### src/rtl/mini_src_pkg.sv
`default_nettype none
// ============================================================================
// Module   : mini_src_pkg
// Purpose  : Shared definitions for the mini SRC control sequencer: opcode
//            values, alu_op encoding, sequencer state encoding, IR field bit
//            positions and small opcode classification helpers.
// Ports    : none (package)
// Revision : 1.0 - initial release
// ============================================================================
package mini_src_pkg;

  // IR field bit positions
  localparam int IR_OP_LSB = 27;   // opcode = IR[31:27]
  localparam int IR_RA_LSB = 23;   // Ra     = IR[26:23] (destination)
  localparam int IR_RB_LSB = 19;   // Rb     = IR[22:19] (source 1)
  localparam int IR_RC_LSB = 15;   // Rc     = IR[18:15] (source 2)

  // Opcodes
  localparam logic [4:0] OP_ADD  = 5'd0;
  localparam logic [4:0] OP_SUB  = 5'd1;
  localparam logic [4:0] OP_AND  = 5'd2;
  localparam logic [4:0] OP_OR   = 5'd3;
  localparam logic [4:0] OP_SHR  = 5'd4;
  localparam logic [4:0] OP_SHRA = 5'd5;
  localparam logic [4:0] OP_SHL  = 5'd6;
  localparam logic [4:0] OP_ROR  = 5'd7;
  localparam logic [4:0] OP_ROL  = 5'd8;
  localparam logic [4:0] OP_MUL  = 5'd9;
  localparam logic [4:0] OP_DIV  = 5'd10;
  localparam logic [4:0] OP_NEG  = 5'd11;
  localparam logic [4:0] OP_NOT  = 5'd12;

  // alu_op encoding (0 = no operation, then opcode order)
  localparam logic [3:0] ALU_NONE = 4'd0;
  localparam logic [3:0] ALU_ADD  = 4'd1;
  localparam logic [3:0] ALU_SUB  = 4'd2;
  localparam logic [3:0] ALU_AND  = 4'd3;
  localparam logic [3:0] ALU_OR   = 4'd4;
  localparam logic [3:0] ALU_SHR  = 4'd5;
  localparam logic [3:0] ALU_SHRA = 4'd6;
  localparam logic [3:0] ALU_SHL  = 4'd7;
  localparam logic [3:0] ALU_ROR  = 4'd8;
  localparam logic [3:0] ALU_ROL  = 4'd9;
  localparam logic [3:0] ALU_MUL  = 4'd10;
  localparam logic [3:0] ALU_DIV  = 4'd11;
  localparam logic [3:0] ALU_NEG  = 4'd12;
  localparam logic [3:0] ALU_NOT  = 4'd13;

  // Sequencer states
  localparam int         STATE_W = 3;
  localparam logic [2:0] S_IDLE  = 3'd0;
  localparam logic [2:0] S_T0    = 3'd1;
  localparam logic [2:0] S_T1    = 3'd2;
  localparam logic [2:0] S_T2    = 3'd3;
  localparam logic [2:0] S_T3    = 3'd4;
  localparam logic [2:0] S_T4    = 3'd5;
  localparam logic [2:0] S_T5    = 3'd6;
  localparam logic [2:0] S_T6    = 3'd7;

  function automatic logic [3:0] alu_code(input logic [4:0] op);
    case (op)
      OP_ADD:  return ALU_ADD;
      OP_SUB:  return ALU_SUB;
      OP_AND:  return ALU_AND;
      OP_OR:   return ALU_OR;
      OP_SHR:  return ALU_SHR;
      OP_SHRA: return ALU_SHRA;
      OP_SHL:  return ALU_SHL;
      OP_ROR:  return ALU_ROR;
      OP_ROL:  return ALU_ROL;
      OP_MUL:  return ALU_MUL;
      OP_DIV:  return ALU_DIV;
      OP_NEG:  return ALU_NEG;
      OP_NOT:  return ALU_NOT;
      default: return ALU_NONE;
    endcase
  endfunction

  function automatic logic is_legal(input logic [4:0] op);
    return (op <= OP_NOT);
  endfunction

  function automatic logic is_muldiv(input logic [4:0] op);
    return (op == OP_MUL) || (op == OP_DIV);
  endfunction

  function automatic logic is_unary(input logic [4:0] op);
    return (op == OP_NEG) || (op == OP_NOT);
  endfunction

endpackage
`default_nettype wire

### src/rtl/reg_select_decoder.sv
`default_nettype none
// ============================================================================
// Module   : reg_select_decoder
// Purpose  : Register-select decoder, SELW-bit index to 2**SELW one-hot
//            strobes, all zero when en is low.
// Ports    : en     in  1             decoder enable
//            sel    in  SELW          register index
//            onehot out 2**SELW       one-hot strobe vector
// Revision : 1.0 - initial release
// ============================================================================
module reg_select_decoder #(
  parameter int SELW = 4
) (
  input  logic                 en,
  input  logic [SELW-1:0]      sel,
  output logic [(1<<SELW)-1:0] onehot
);

  for (genvar i = 0; i < (1 << SELW); i++) begin : g_onehot
    assign onehot[i] = en && (sel == SELW'(i));
  end

endmodule
`default_nettype wire

### src/rtl/mini_src_alu_sequencer.sv
`default_nettype none
// ============================================================================
// Module   : mini_src_alu_sequencer
// Purpose  : Fetch/decode/execute control sequencer for register-to-register
//            ALU instructions. Drives datapath control strobes one-to-one.
// Ports    : clock  in   1   system clock, rising edge
//            clear  in   1   asynchronous active-low reset
//            start  in   1   begin one instruction (sampled in IDLE only)
//            ir     in   32  datapath IR output (not latched here)
//            Rin    out  16  one-hot register load strobes
//            Rout   out  16  one-hot register bus-drive strobes
//            PCout..LOin out 1 datapath strobes
//            alu_op out  4   ALU operation code
//            busy   out  1   high outside IDLE
//            done   out  1   final-state pulse of a legal instruction
//            illegal out 1   pulse on an undefined opcode
// Revision : 1.0 - initial release
// ============================================================================
module mini_src_alu_sequencer
  import mini_src_pkg::*;
#(
  parameter int OPW  = 5,
  parameter int REGW = 4
) (
  input  logic               clock,
  input  logic               clear,
  input  logic               start,
  input  logic [31:0]        ir,
  output logic [(1<<REGW)-1:0] Rin,
  output logic [(1<<REGW)-1:0] Rout,
  output logic               PCout,
  output logic               MARin,
  output logic               IncPC,
  output logic               Zin,
  output logic               Zlowout,
  output logic               Zhighout,
  output logic               PCin,
  output logic               Read,
  output logic               MDRin,
  output logic               MDRout,
  output logic               IRin,
  output logic               Yin,
  output logic               HIin,
  output logic               LOin,
  output logic [3:0]         alu_op,
  output logic               busy,
  output logic               done,
  output logic               illegal
);

  logic [STATE_W-1:0] r_state;
  logic [STATE_W-1:0] w_next;

  logic [OPW-1:0]  w_opcode;
  logic [REGW-1:0] w_ra;
  logic [REGW-1:0] w_rb;
  logic [REGW-1:0] w_rc;
  logic            w_unused_ir;

  logic            w_rin_en;
  logic            w_rout_en;
  logic [REGW-1:0] w_rin_sel;
  logic [REGW-1:0] w_rout_sel;

  assign w_opcode    = ir[IR_OP_LSB +: OPW];
  assign w_ra        = ir[IR_RA_LSB +: REGW];
  assign w_rb        = ir[IR_RB_LSB +: REGW];
  assign w_rc        = ir[IR_RC_LSB +: REGW];
  assign w_unused_ir = ^ir[IR_RC_LSB-1:0];

  // State register; clear drops straight to IDLE, which zeroes every output.
  always_ff @(posedge clock or negedge clear) begin
    if (!clear) r_state <= S_IDLE;
    else        r_state <= w_next;
  end

  // Next state: fetch is common, execute length depends on opcode class.
  always_comb begin
    w_next = r_state;
    case (r_state)
      S_IDLE: w_next = start ? S_T0 : S_IDLE;
      S_T0:   w_next = S_T1;
      S_T1:   w_next = S_T2;
      S_T2:   w_next = S_T3;
      S_T3:   w_next = is_legal(w_opcode) ? S_T4 : S_IDLE;
      S_T4:   w_next = is_unary(w_opcode) ? S_IDLE : S_T5;
      S_T5:   w_next = is_muldiv(w_opcode) ? S_T6 : S_IDLE;
      S_T6:   w_next = S_IDLE;
      default: w_next = S_IDLE;
    endcase
  end

  // Moore outputs from state plus the (externally held) IR fields.
  always_comb begin
    PCout = 1'b0; MARin = 1'b0; IncPC = 1'b0; Zin = 1'b0;
    Zlowout = 1'b0; Zhighout = 1'b0; PCin = 1'b0; Read = 1'b0;
    MDRin = 1'b0; MDRout = 1'b0; IRin = 1'b0; Yin = 1'b0;
    HIin = 1'b0; LOin = 1'b0;
    alu_op = ALU_NONE; done = 1'b0; illegal = 1'b0;
    w_rin_en = 1'b0; w_rin_sel = w_ra;
    w_rout_en = 1'b0; w_rout_sel = w_rb;
    case (r_state)
      S_T0: begin
        // alu_op stays NONE: the datapath's IncPC path forms PC+1.
        PCout = 1'b1; MARin = 1'b1; IncPC = 1'b1; Zin = 1'b1;
      end
      S_T1: begin
        Zlowout = 1'b1; PCin = 1'b1; Read = 1'b1; MDRin = 1'b1;
      end
      S_T2: begin
        MDRout = 1'b1; IRin = 1'b1;
      end
      S_T3: begin
        if (!is_legal(w_opcode)) begin
          illegal = 1'b1;
        end else if (is_unary(w_opcode)) begin
          w_rout_en = 1'b1; alu_op = alu_code(w_opcode); Zin = 1'b1;
        end else begin
          w_rout_en = 1'b1; Yin = 1'b1;
        end
      end
      S_T4: begin
        if (is_unary(w_opcode)) begin
          Zlowout = 1'b1; w_rin_en = 1'b1; done = 1'b1;
        end else begin
          w_rout_en = 1'b1; w_rout_sel = w_rc;
          alu_op = alu_code(w_opcode); Zin = 1'b1;
        end
      end
      S_T5: begin
        Zlowout = 1'b1;
        if (is_muldiv(w_opcode)) begin
          LOin = 1'b1;
        end else begin
          w_rin_en = 1'b1; done = 1'b1;
        end
      end
      S_T6: begin
        Zhighout = 1'b1; HIin = 1'b1; done = 1'b1;
      end
      default: ;
    endcase
  end

  assign busy = (r_state != S_IDLE);

  reg_select_decoder #(.SELW(REGW)) u_rin_dec (
    .en     (w_rin_en),
    .sel    (w_rin_sel),
    .onehot (Rin)
  );

  reg_select_decoder #(.SELW(REGW)) u_rout_dec (
    .en     (w_rout_en),
    .sel    (w_rout_sel),
    .onehot (Rout)
  );

endmodule
`default_nettype wire

### config.mk
export PLATFORM = asap7
export DESIGN_NAME = mini_src_alu_sequencer
export DESIGN_NICKNAME = d
export VERILOG_FILES = /design/src/rtl/mini_src_pkg.sv /design/src/rtl/reg_select_decoder.sv /design/src/rtl/mini_src_alu_sequencer.sv
export SDC_FILE = /design/constraint.sdc
export NUM_CORES = 1
export LEC_CHECK = 0
export BUFFER_PORTS_ARGS = -buffer_cell BUFx2_ASAP7_75t_R
export CAP_MARGIN = 20
export CELL_PAD_IN_SITES_DETAIL_PLACEMENT = 1
export CELL_PAD_IN_SITES_GLOBAL_PLACEMENT = 1
export CORE_ASPECT_RATIO = 0.75
export CORE_MARGIN = 1.5
export CORE_UTILIZATION = 33
export CORNER = BC
export DETAILED_ROUTE_END_ITERATION = 10
export MAX_ROUTING_LAYER = M5
export PLACE_DENSITY_LB_ADDON = 0.05
export SYNTH_ARGS = -nofsm -noshare
export SYNTH_HDL_FRONTEND = slang
export SYNTH_HIERARCHICAL = 1
export SYNTH_MINIMUM_KEEP_SIZE = 0
export SYNTH_SLANG_ARGS = --single-unit
### constraint.sdc
# times in ps, capacitances in fF
create_clock -name clock -period 413 [get_ports clock]
set_input_delay 20.65 -clock clock [delete_from_list [all_inputs] [get_ports clock]]
set_output_delay 20.65 -clock clock [all_outputs]
set_load 2 [all_outputs]
==> impl_results.md, run 1 <==
* Worst R2R Start: r_state[0]$_DFF_PN0_
* TritonCTS Buffers at 3
* R2r setup slk at 222 ps
* Fin crit share at 77.6%
* Regs by FF count: r_state x3
* Die Wd at 11.2 um
* Pre-CTS setup slack at 123 ps
* Hold Worst Slack at 10.1 ps
* Worst-skew pair later-pin latency at 26 ps
* Layout cell share with drive strength beyond 1 at 63.6%
* Via count at 1792
* Largest family of logic cells by synthesized area: simple AND/OR/NAND/NOR gates
* Routability cong. at 0.568
* Total gr overflow at 0
* Highest ir drop seen on vdd at 0.00215 V
* Crit-path leading delay family: simple AND/OR/NAND/NOR gates
* FF+latch count, synth at 3
* Setup TNS at 0 ps
* Critical R2R Capture: r_state[2]$_DFF_PN0_
* # DRC at 0
* Synth unique cells at 37
* Fin Clk Skew at 1.28 ps
* Initial Util at 34.3%
* Worst hold path class: input port to asynchronous set/reset pin
* Post-Syn Instances at 154
* Internal at 0.000105 W
* GRT Overall Usage at 8.29%
* Top reg by flops: r_state
* H-tree depth at 1
* TritonRoute pass-1 iters at 3
* 1st-iter DRT viols at 50
* Layout Nets at 250
* Highest-delay cell along the critical path: DFFASRHQNx1
* CTS root buffer: BUFx2
* Clock transition at the registers of the reported paths at 8 ps
* Power Dens Cells at 9960 nW/um^2
* Layout fillers at 374
* Worst Max-Slew Pin Slew at 71.9 ps
* CTS Hold Bufs at 2
* Reg power frac at 15.5%
* Sw Share at 51.1%
* Worst Path Max Fanout at 11
* Kind of start point of the critical path: flip-flop
* Post-DP Area at 21.2 sq um
* Detailed Place HPWL at 468 um
* Logic pwr share at 75.8%
* Final ANT Viol Nets at 0
* XOR/XNOR Fraction of Synth Area at 1.05%
* Synth-to-Final Area Change at 29.0%
* Register Area at 1.14 sq um
* Max clock buf depth at 2
* TritonCTS clock tree: built
* Rows at 22
* Final hold viol count at 0
* Max-slew headroom at 77.5%
* Antenna cells at 0
* Adder-cell share of the synthesized area at 0.784%
* Worst path arrival time at 300 ps
* Min Tclk post-route at 320 ps
* Vias per cell at 6.95
* Main synth FF type: DFFASRHQNx1
* Post-route setup slack at 92.7 ps
* Setup violations, final at 0
* Crit-path max cell delay at 66 ps
* Clk sinks at 3
* Maxcap violations at 0
* IO buf count at 72
* Largest net degree at the start of global routing at 14
* Fin area at 21.6 sq um
* FFs w/ async S/R, synth at 100%
* Max-slew violations at 0
* Critical path buffers and inverters at 2
* First-pass GRT wire length at 865 um
* Mean post-synth cell area at 0.109 sq um
* Seq/Total Area, Yosys at 6.79%
* Vias in the first global route at 1744
* Core box area at 48.8 sq um
* Compound-gate portion of the synthesized area at 18.9%
* Crit Path Category: flip-flop to primary output
* RSZ-0062 raised after global routing: no
* CP required at 392 ps
* Cts repair resizes at 0
* LEAKAGE at 13.5 nW
* Routed wire length at 567 um
* Critical path endpoint category: primary output
* I/O Pins at 88
* Drt wl/cell at 2.20 um
* CP cell instances: INVx1, AND3x1, AND2x2, AO221x1, AND5x1, BUFx2
* Die area at 103 sq um
* Cell Area, Synth at 16.7 sq um
* Max reg flops at 3
* Die Height at 9.17 um
* Worst r2r path cells at 3
* Peak Freq at 3.12 GHz
* Synth warn at 34
* Clock power frac at 8.7%
* Post-CTS setup buffers at 0
* Psw at 0.000110 W
* Simple-Gate Fraction of Synth Area at 53.1%
* Status: complete, no violations
* Area of the multi-input gates at 12.4 sq um
* Final core utilization at 44.3%
[worst min-delay path: stages]
cell,delay [ps]
BUFx2,10
BUFx2,11
BUFx2,14
[per-stage QoR]
stage	instances	total power (W)
final	258	0.000215
after global routing	258	0.000224
after CTS	258	0.000216
after detailed placement	252	0.000196
after global placement	252	0.000193
after floorplan	156	0.000176
[Yosys cell counts (4+ instances only)]
cell / count / share of area [%]
AO21x1: 6 / 3.1
AND4x2: 10 / 7.0
INVx1: 6 / 1.6
OR3x1: 4 / 2.1
BUFx2: 7 / 3.0
AND2x2: 16 / 8.4
AND3x1: 17 / 8.9
BUFx6f: 9 / 7.8
AO221x1: 5 / 4.4
INVx2: 10 / 3.5
AND5x1: 18 / 13
[power groups by stage]
stage                     sequential (W)  combinational [W]   clock, W
after floorplan                0.0000223           0.000153          0
after global placement         0.0000329           0.000161          0
after detailed placement       0.0000328           0.000163          0
after CTS                      0.0000328           0.000164  0.0000190
after global routing           0.0000338           0.000170  0.0000197
final                          0.0000332           0.000163  0.0000187
[worst max path at each step]
stage / endpoint / from / cells after the start / slack [ps]
floorplan: Rout[11] / r_state[2]$_DFF_PN0_ / 7 / 181
global placement: Rout[5] / r_state[0]$_DFF_PN0_ / 6 / 127
detailed placement: Rout[5] / r_state[0]$_DFF_PN0_ / 6 / 123
CTS: Rout[5] / r_state[0]$_DFF_PN0_ / 6 / 95
global route: Rout[5] / r_state[0]$_DFF_PN0_ / 6 / 83
finish: Rout[5] / r_state[0]$_DFF_PN0_ / 6 / 93
[cell type report]
| type | instances | share of cell area [%] |
|---|---|---|
| multi-input combinational | 112 | 57.3 |
| inverter | 18 | 4.59 |
| tap | 44 | 5.94 |
| clock buffer | 4 | 1.35 |
| tie | 3 | 0.608 |
| timing repair buffer | 74 | 25.0 |
| sequential | 3 | 5.27 |
[placed cells by master (no fill, tap or decap), types with 3 or more instances in the layout]
cell,instances
BUFx2,78
AND5x1,18
AND3x1,17
AND2x2,16
INVx2,10
AND4x2,10
INVx1,6
AO21x1,6
AO221x1,5
OR3x1,4
NOR2x2,3
NOR2x1,3
OR2x2,3
OA21x2,3
DFFASRHQNx1,3
TIEHIx1,3
[cells by family (layout without fill, tap and decap cells)]
family	after synthesis	count (layout)
AND/OR/NAND/NOR	85	85
buffers and inverters	38	96
AO/OA/AOI/OAI	25	25
flip-flops	3	3
adder cells (fa/ha/maj)	1	1
other	1	3
XOR/XNOR	1	1
[metal layers]
metal	share of wire [%]	wire, um	GRT usage, %
M3	42	239	11.0
M7	0	0	-
M2	40	226	14.3
M4	9.5	54	2.93
M5	8.3	47	3.29
M6	0	0	-
Note: power is estimated with default switching activity, not from simulation.
==> run 2: changes to the inputs <==
- ABC_AREA: default -> 1
- CORE_UTILIZATION: 33 -> 30
- clock period: 413 -> 317 ps (I/O delays scaled with it)
==> run 2 against run 1 <==
Against the previous run: die area rose by 1.9%; area after synthesis fell by 6.6%; critical path depth rose by 3; flip-flop and latch count did not move; register-to-register slack got worse by 87 ps; synthesized cell count fell by 3.2%; clock skew fell by 0.27 ps; combinational power rose by 31%; sequential power rose by 19%; cell count rose by 2.3%; non-clock buffer count did not move; largest cell class unchanged.
==> impl_results.md, run 2 <==
* Status: complete, no violations
* Compound-gate portion of the synthesized area at 10.4% (-8.5 points)
* Worst path arrival time at 264 ps (-35 ps)
* Worst Max-Slew Pin Slew at 79.5 ps (+7.61 ps)
* Highest ir drop seen on vdd at 0.00237 V (+10%)
* Regs by FF count: r_state x3
* Final ANT Viol Nets at 0 (unchanged)
* CTS root buffer: BUFx2
* Most common cell in the netlist: NOR2x1
* Routability cong. at 0.570 (+0.44%)
* Mean post-synth cell area at 0.105 sq um (-3.5%)
* Main synth FF type: DFFASRHQNx1
* Setup violations, final at 0 (unchanged)
* Commonest non-fill, non-tap cells in the layout: 78 x BUFx2, 43 x NOR2x1, 21 x NAND2x1, 17 x INVx1, 9 x AND3x1
* Layout fillers at 392 (+4.8%)
* Via count at 1387 (-23%)
* I/O Pins at 88 (unchanged)
* Rows at 22 (unchanged)
* Max reg flops at 3 (unchanged)
* Peak Freq at 3.57 GHz
* Worst Path Max Fanout at 11 (unchanged)
* Drt wl/cell at 1.60 um (-27%)
* Clock transition at the registers of the reported paths at 7 ps (about the same)
* Min Tclk post-route at 280 ps
* Cts repair resizes at 0 (unchanged)
* IO buf count at 72 (unchanged)
* Top reg by flops: r_state
* Die Height at 9.25 um (+0.92%)
* Worst hold path class: input port to asynchronous set/reset pin
* Area of the multi-input gates at 12.3 sq um (-0.82%)
* LEAKAGE at 13.1 nW (-2.9%)
* TritonCTS Buffers at 3 (unchanged)
* Max-slew headroom at 75.1% (-2.4 points)
* GRT Overall Usage at 6.26% (-2.0 points)
* Maxcap violations at 0 (unchanged)
* Power Dens Cells at 12700 nW/um^2 (+27%)
* Largest net degree at the start of global routing at 12 (-2)
* # DRC at 0 (unchanged)
* Final hold viol count at 0 (unchanged)
* Post-route setup slack at 36.8 ps (-55.8 ps)
* Synth warn at 34 (unchanged)
* Vias per cell at 5.25 (-24%)
* TritonRoute pass-1 iters at 2 (-1)
* Setup TNS at 0 ps (unchanged)
* Die Wd at 11.3 um (+0.99%)
* Layout cell share with drive strength beyond 1 at 50.0% (-14 points)
* Critical path endpoint category: primary output
* Crit Path Category: flip-flop to primary output
* CP required at 301 ps (-91 ps)
* Simple-Gate Fraction of Synth Area at 68.1% (+15 points)
* Synth unique cells at 22 (-41%)
* Initial Util at 31.6% (-2.7 points)
* Fin Clk Skew at 1.01 ps (-0.272 ps)
* Detailed Place HPWL at 395 um (-16%)
* Vias in the first global route at 1452 (-17%)
* Top-area cell type share of the netlist area at 24.1% (+12 points)
* Worst-skew pair later-pin latency at 25 ps (about the same)
* Layout Nets at 256 (+2.4%)
* Max clock buf depth at 2 (unchanged)
* XOR/XNOR Fraction of Synth Area at 0% (-1.0 points)
* Total gr overflow at 0 (unchanged)
* Pre-CTS setup slack at 61.3 ps (-61.8 ps)
* Post-Syn Instances at 149 (-3.2%)
* Synth cell count leaders: 43 x NOR2x1, 21 x NAND2x1, 17 x INVx1
* Core box area at 49.4 sq um (+1.3%)
* Die area at 105 sq um (+1.9%)
* Adder-cell share of the synthesized area at 0% (-0.78 points)
* Synth area leader: NOR2x1
* Seq/Total Area, Yosys at 7.28% (+0.48 points)
* Cell Area, Synth at 15.6 sq um (-6.6%)
* Commonest non-fill, non-tap cell in the layout: BUFx2
* 1st-iter DRT viols at 10 (-80%)
* Clk sinks at 3 (unchanged)
* Antenna cells at 0 (unchanged)
* First-pass GRT wire length at 674 um (-22%)
* Largest family of logic cells by synthesized area: simple AND/OR/NAND/NOR gates
* Routed wire length at 423 um (-25%)
* Kind of start point of the critical path: flip-flop
* Ranking of synthesized cells by area: NOR2x1 24%, NAND3x2 15%, NAND2x1 12%
* TritonCTS clock tree: built
* FFs w/ async S/R, synth at 100% (unchanged)
* Fin crit share at 88.4%
* Max-slew violations at 0 (unchanged)
* Register Area at 1.14 sq um (unchanged)
* FF+latch count, synth at 3 (unchanged)
* H-tree depth at 1 (unchanged)
* Hold Worst Slack at 7.03 ps (-3.10 ps)
* RSZ-0062 raised after global routing: no
* Synth-to-Final Area Change at 39.6%
## run 2: cell count changes in the layout (fill, tap and decap cells not counted), sizes merged, moves of 3 or more
cell	before	now
NAND2	3	25
INV	18	25
AND2	16	2
NOR2	6	47
AND4	10	0
AO21	6	2
AO221	5	0
NAND3	1	10
AND5	19	0
AOI21	1	4
AND3	19	9
OR2	4	1
## run 2: layout make-up
type                            count  share of cell area (%)
Clock buffer                        4                    1.34
Inverter                           25                    6.02
Multi-Input combinational cell    111                    56.2
Sequential cell                     3                    5.21
Tap cell                           44                    5.88
Tie cell                            3                   0.602
Timing Repair Buffer               74                    24.7
## run 2: final timing paths
path | end | slack [ps] | startpoint | depth (start not counted)
worst max-delay path | Rout[9] | 37 | r_state[1]$_DFF_PN0_ | 9
worst max register to register | r_state[1]$_DFF_PN0_ | 135 | r_state[1]$_DFF_PN0_ | 6
min in group clock | r_state[0]$_DFF_PN0_ | 8 | start | 3
worst min register to register | r_state[0]$_DFF_PN0_ | 73 | r_state[0]$_DFF_PN0_ | 3
max in group asynchronous | r_state[2]$_DFF_PN0_ | 298 | clear | 3
worst min-delay path | r_state[0]$_DFF_PN0_ | 7 | clear | 3
## run 2: stage by stage
stage | cell area [sq um] | total power (W) | util (%) | std cells
2_1_floorplan | 15.7 | 0.000214 | - | 151
3_3_place_gp | 21.4 | 0.000253 | 43.3 | 258
3_5_place_dp | 21.4 | 0.000255 | 43.3 | 258
4_1_cts | 21.8 | 0.000280 | 44.2 | 264
5_1_grt | 21.8 | 0.000290 | 44.2 | 264
6_report | 21.8 | 0.000276 | 44.2 | 264
## run 2: cells by family (layout without fill, tap and decap cells)
group | after synthesis | in the layout
AOI/OAI and AO/OA | 15 | 15
buffers and inverters | 34 | 103
DFF | 3 | 3
other | 1 | 3
and+or+nand+nor | 96 | 96
## run 2: timing repair
item	CTS	global route
setup buffers	0	0
hold buffers	2	0
endpoints found under the setup margin	0	0
hold endpoints to repair	3	0
## run 2: power by group
| part | switching (W) | internal, W |
|---|---|---|
| clock | 0.00000727 | 0.0000164 |
| sequential | 0.0000147 | 0.0000249 |
| combinational | 0.000132 | 0.0000802 |
## run 2: worst max-delay path, cell delays in order, from the launching register on
cell and delay, ps:
DFFASRHQNx1 59, INVx3 15, NOR2x1 10, NAND2x1 14, AOI21x1 31, INVx4 19
NAND2x1 31, NAND3x2 29, NOR2x1 10, BUFx2 17
## run 2: routing by layer
layer  wire, um  global-route usage, %  part of all wire, %
M6            0                      -                    0
M2          174                   10.3                   41
M7            0                      -                    0
M4           35                   1.60                  8.3
M5           35                   2.05                  8.3
M3          179                   9.44                   42
==> run 3: changes to the inputs <==
--- a/constraint.sdc
+++ b/constraint.sdc
@@ -4,2 +4,2 @@
 set_output_delay 15.85 -clock clock [all_outputs]
-set_load 2 [all_outputs]
+set_load 1 [all_outputs]
==> run 3 against run 2 <==
Against the previous run: register-to-register slack lost 2 ps; global-route usage grew 0.071 points; non-clock buffer count is the same; flip-flop and latch count is the same; setup slack lost 0.41 ps; sequential power grew 1%; die area is the same; critical path type unchanged; critical endpoint is now Rout[1]; largest power group unchanged; highest routed layer unchanged.
==> impl_results.md, run 3 (synthesized netlist as in run 2, its figures left out) <==
* Peak Freq at 3.56 GHz (-0.14%)
* Layout cell share with drive strength beyond 1 at 50.0% (unchanged)
* Worst-skew pair later-pin latency at 24 ps (about the same)
* Layout fillers at 392 (unchanged)
* Worst r2r path cells at 6 (unchanged)
* CP cell instances: INVx3, NOR2x1, NAND2x1, AOI21x1, INVx4, NAND2x1, NAND3x2, NOR2x1, BUFx2
* Largest net degree at the start of global routing at 12 (unchanged)
* Crit Path Category: flip-flop to primary output
* TritonCTS Buffers at 3 (unchanged)
* Regs by FF count: r_state x3
* Clk sinks at 3 (unchanged)
* Die Wd at 11.3 um (unchanged)
* Total gr overflow at 0 (unchanged)
* Core box area at 49.4 sq um (unchanged)
* Routability cong. at 0.570 (unchanged)
* Detailed Place HPWL at 394 um (-0.33%)
* Drt wl/cell at 1.60 um (unchanged)
* GRT Overall Usage at 6.33% (+0.071 points)
* H-tree depth at 1 (unchanged)
* Critical R2R Capture: r_state[1]$_DFF_PN0_
* Register Area at 1.14 sq um (unchanged)
* Initial Util at 31.6% (unchanged)
* Worst path arrival time at 265 ps (about the same)
* Max clock buf depth at 2 (unchanged)
* Worst R2R Start: r_state[1]$_DFF_PN0_
* Max-slew violations at 0 (unchanged)
* Die Height at 9.25 um (unchanged)
* Synth-to-Final Area Change at 39.6% (unchanged)
* Setup TNS at 0 ps (unchanged)
* Setup violations, final at 0 (unchanged)
* Maxcap violations at 0 (unchanged)
* TritonCTS clock tree: built
* Clock transition at the registers of the reported paths at 7 ps (about the same)
* Commonest non-fill, non-tap cells in the layout: 78 x BUFx2, 43 x NOR2x1, 21 x NAND2x1, 17 x INVx1, 9 x AND3x1
* Final ANT Viol Nets at 0 (unchanged)
* Antenna cells at 0 (unchanged)
* Die area at 105 sq um (unchanged)
* Routed wire length at 423 um (unchanged)
* Post-route setup slack at 36.4 ps (-0.405 ps)
* IO buf count at 72 (unchanged)
* Critical path endpoint category: primary output
* Highest ir drop seen on vdd at 0.00246 V (+3.9%)
* Pre-CTS setup slack at 62.3 ps (+0.982 ps)
* Status: complete, no violations
* Max-slew headroom at 74.4% (-0.71 points)
* Worst Max-Slew Pin Slew at 81.8 ps (+2.28 ps)
* Max reg flops at 3 (unchanged)
* Crit-path max cell delay at 60 ps (about the same)
* Area of the multi-input gates at 12.3 sq um (unchanged)
* Vias in the first global route at 1471 (+1.3%)
* Cts repair resizes at 0 (unchanged)
* I/O Pins at 88 (unchanged)
* Kind of start point of the critical path: flip-flop
* Min Tclk post-route at 281 ps (+0.405 ps)
* First-pass GRT wire length at 679 um (+0.74%)
* Top reg by flops: r_state
* Worst Path Max Fanout at 11 (unchanged)
* Fin Clk Skew at 0.807 ps (-0.201 ps)
* TritonRoute pass-1 iters at 2 (unchanged)
* R2r setup slk at 132 ps (-2 ps)
* CTS root buffer: BUFx2
* Worst hold path class: input port to asynchronous set/reset pin
* Commonest non-fill, non-tap cell in the layout: BUFx2
* # DRC at 0 (unchanged)
* Highest-delay cell along the critical path: DFFASRHQNx1
* RSZ-0062 raised after global routing: no
* LEAKAGE at 13.1 nW (unchanged)
* CTS Hold Bufs at 2 (unchanged)
* Rows at 22 (unchanged)
* Via count at 1366 (-1.5%)
* CP required at 301 ps (about the same)
* Layout Nets at 256 (unchanged)
* Critical path buffers and inverters at 3 (unchanged)
* Fin crit share at 88.5% (+0.13 points)
* Power Dens Cells at 12000 nW/um^2 (-4.8%)
* Vias per cell at 5.17 (-1.5%)
* Post-CTS setup buffers at 0 (unchanged)
* Final hold viol count at 0 (unchanged)
* 1st-iter DRT viols at 10 (unchanged)
* Crit-path leading delay family: simple AND/OR/NAND/NOR gates
[run 3: how the worst max path moves through the flow]
stage,start,endpoint,slack [ps],cells after the start
after floorplan,r_state[1]$_DFF_PN0_,Rout[0],105,10
after global placement,r_state[1]$_DFF_PN0_,Rout[6],65,9
after detailed placement,r_state[1]$_DFF_PN0_,Rout[1],62,9
after CTS,r_state[1]$_DFF_PN0_,Rout[1],36,9
after global routing,r_state[1]$_DFF_PN0_,Rout[1],23,9
final,r_state[1]$_DFF_PN0_,Rout[1],36,9
[run 3: per-stage QoR]
stage	utilization (%)	instance area [sq um]	hold slack, ps	power (W)	std cells
3_5_place_dp	43.3	21.4	10.5	0.000242	258
6_report	44.2	21.8	7.43	0.000263	264
2_1_floorplan	-	15.7	-1.05	0.000200	151
4_1_cts	44.2	21.8	6.80	0.000266	264
3_3_place_gp	43.3	21.4	10.1	0.000240	258
5_1_grt	44.2	21.8	7.12	0.000277	264
[run 3: cell type report]
| type | count | area share, % |
|---|---|---|
| multi-input cells | 111 | 56.2 |
| well taps | 44 | 5.88 |
| inverters | 25 | 6.02 |
| clock buffers | 4 | 1.34 |
| flip-flops and latches | 3 | 5.21 |
| tie cells | 3 | 0.602 |
| repair buffers | 74 | 24.7 |
[run 3: routing by layer]
layer	share of wire, %	wire [um]	GRT usage [%]	vias to the layer above
M2	41	173	10.9	665
M5	8.3	35	2.13	0
M6	0	0	-	0
M7	0	0	-	-
M1	-	-	-	579
M4	8.5	36	1.60	37
M3	42	177	9.14	85
[run 3: report_power, final]
| group | internal [W] | switching (W) |
|---|---|---|
| logic | 0.0000798 | 0.000119 |
| registers | 0.0000249 | 0.0000151 |
| clock network | 0.0000164 | 0.00000703 |
[run 3: worst reg2reg max path, stage delays in order, from the launching register on]
cell,delay [ps]
DFFASRHQNx1,60
INVx3,14
NOR2x1,10
NAND2x1,10
AOI21x1,42
INVx4,18
NAND3x2,17
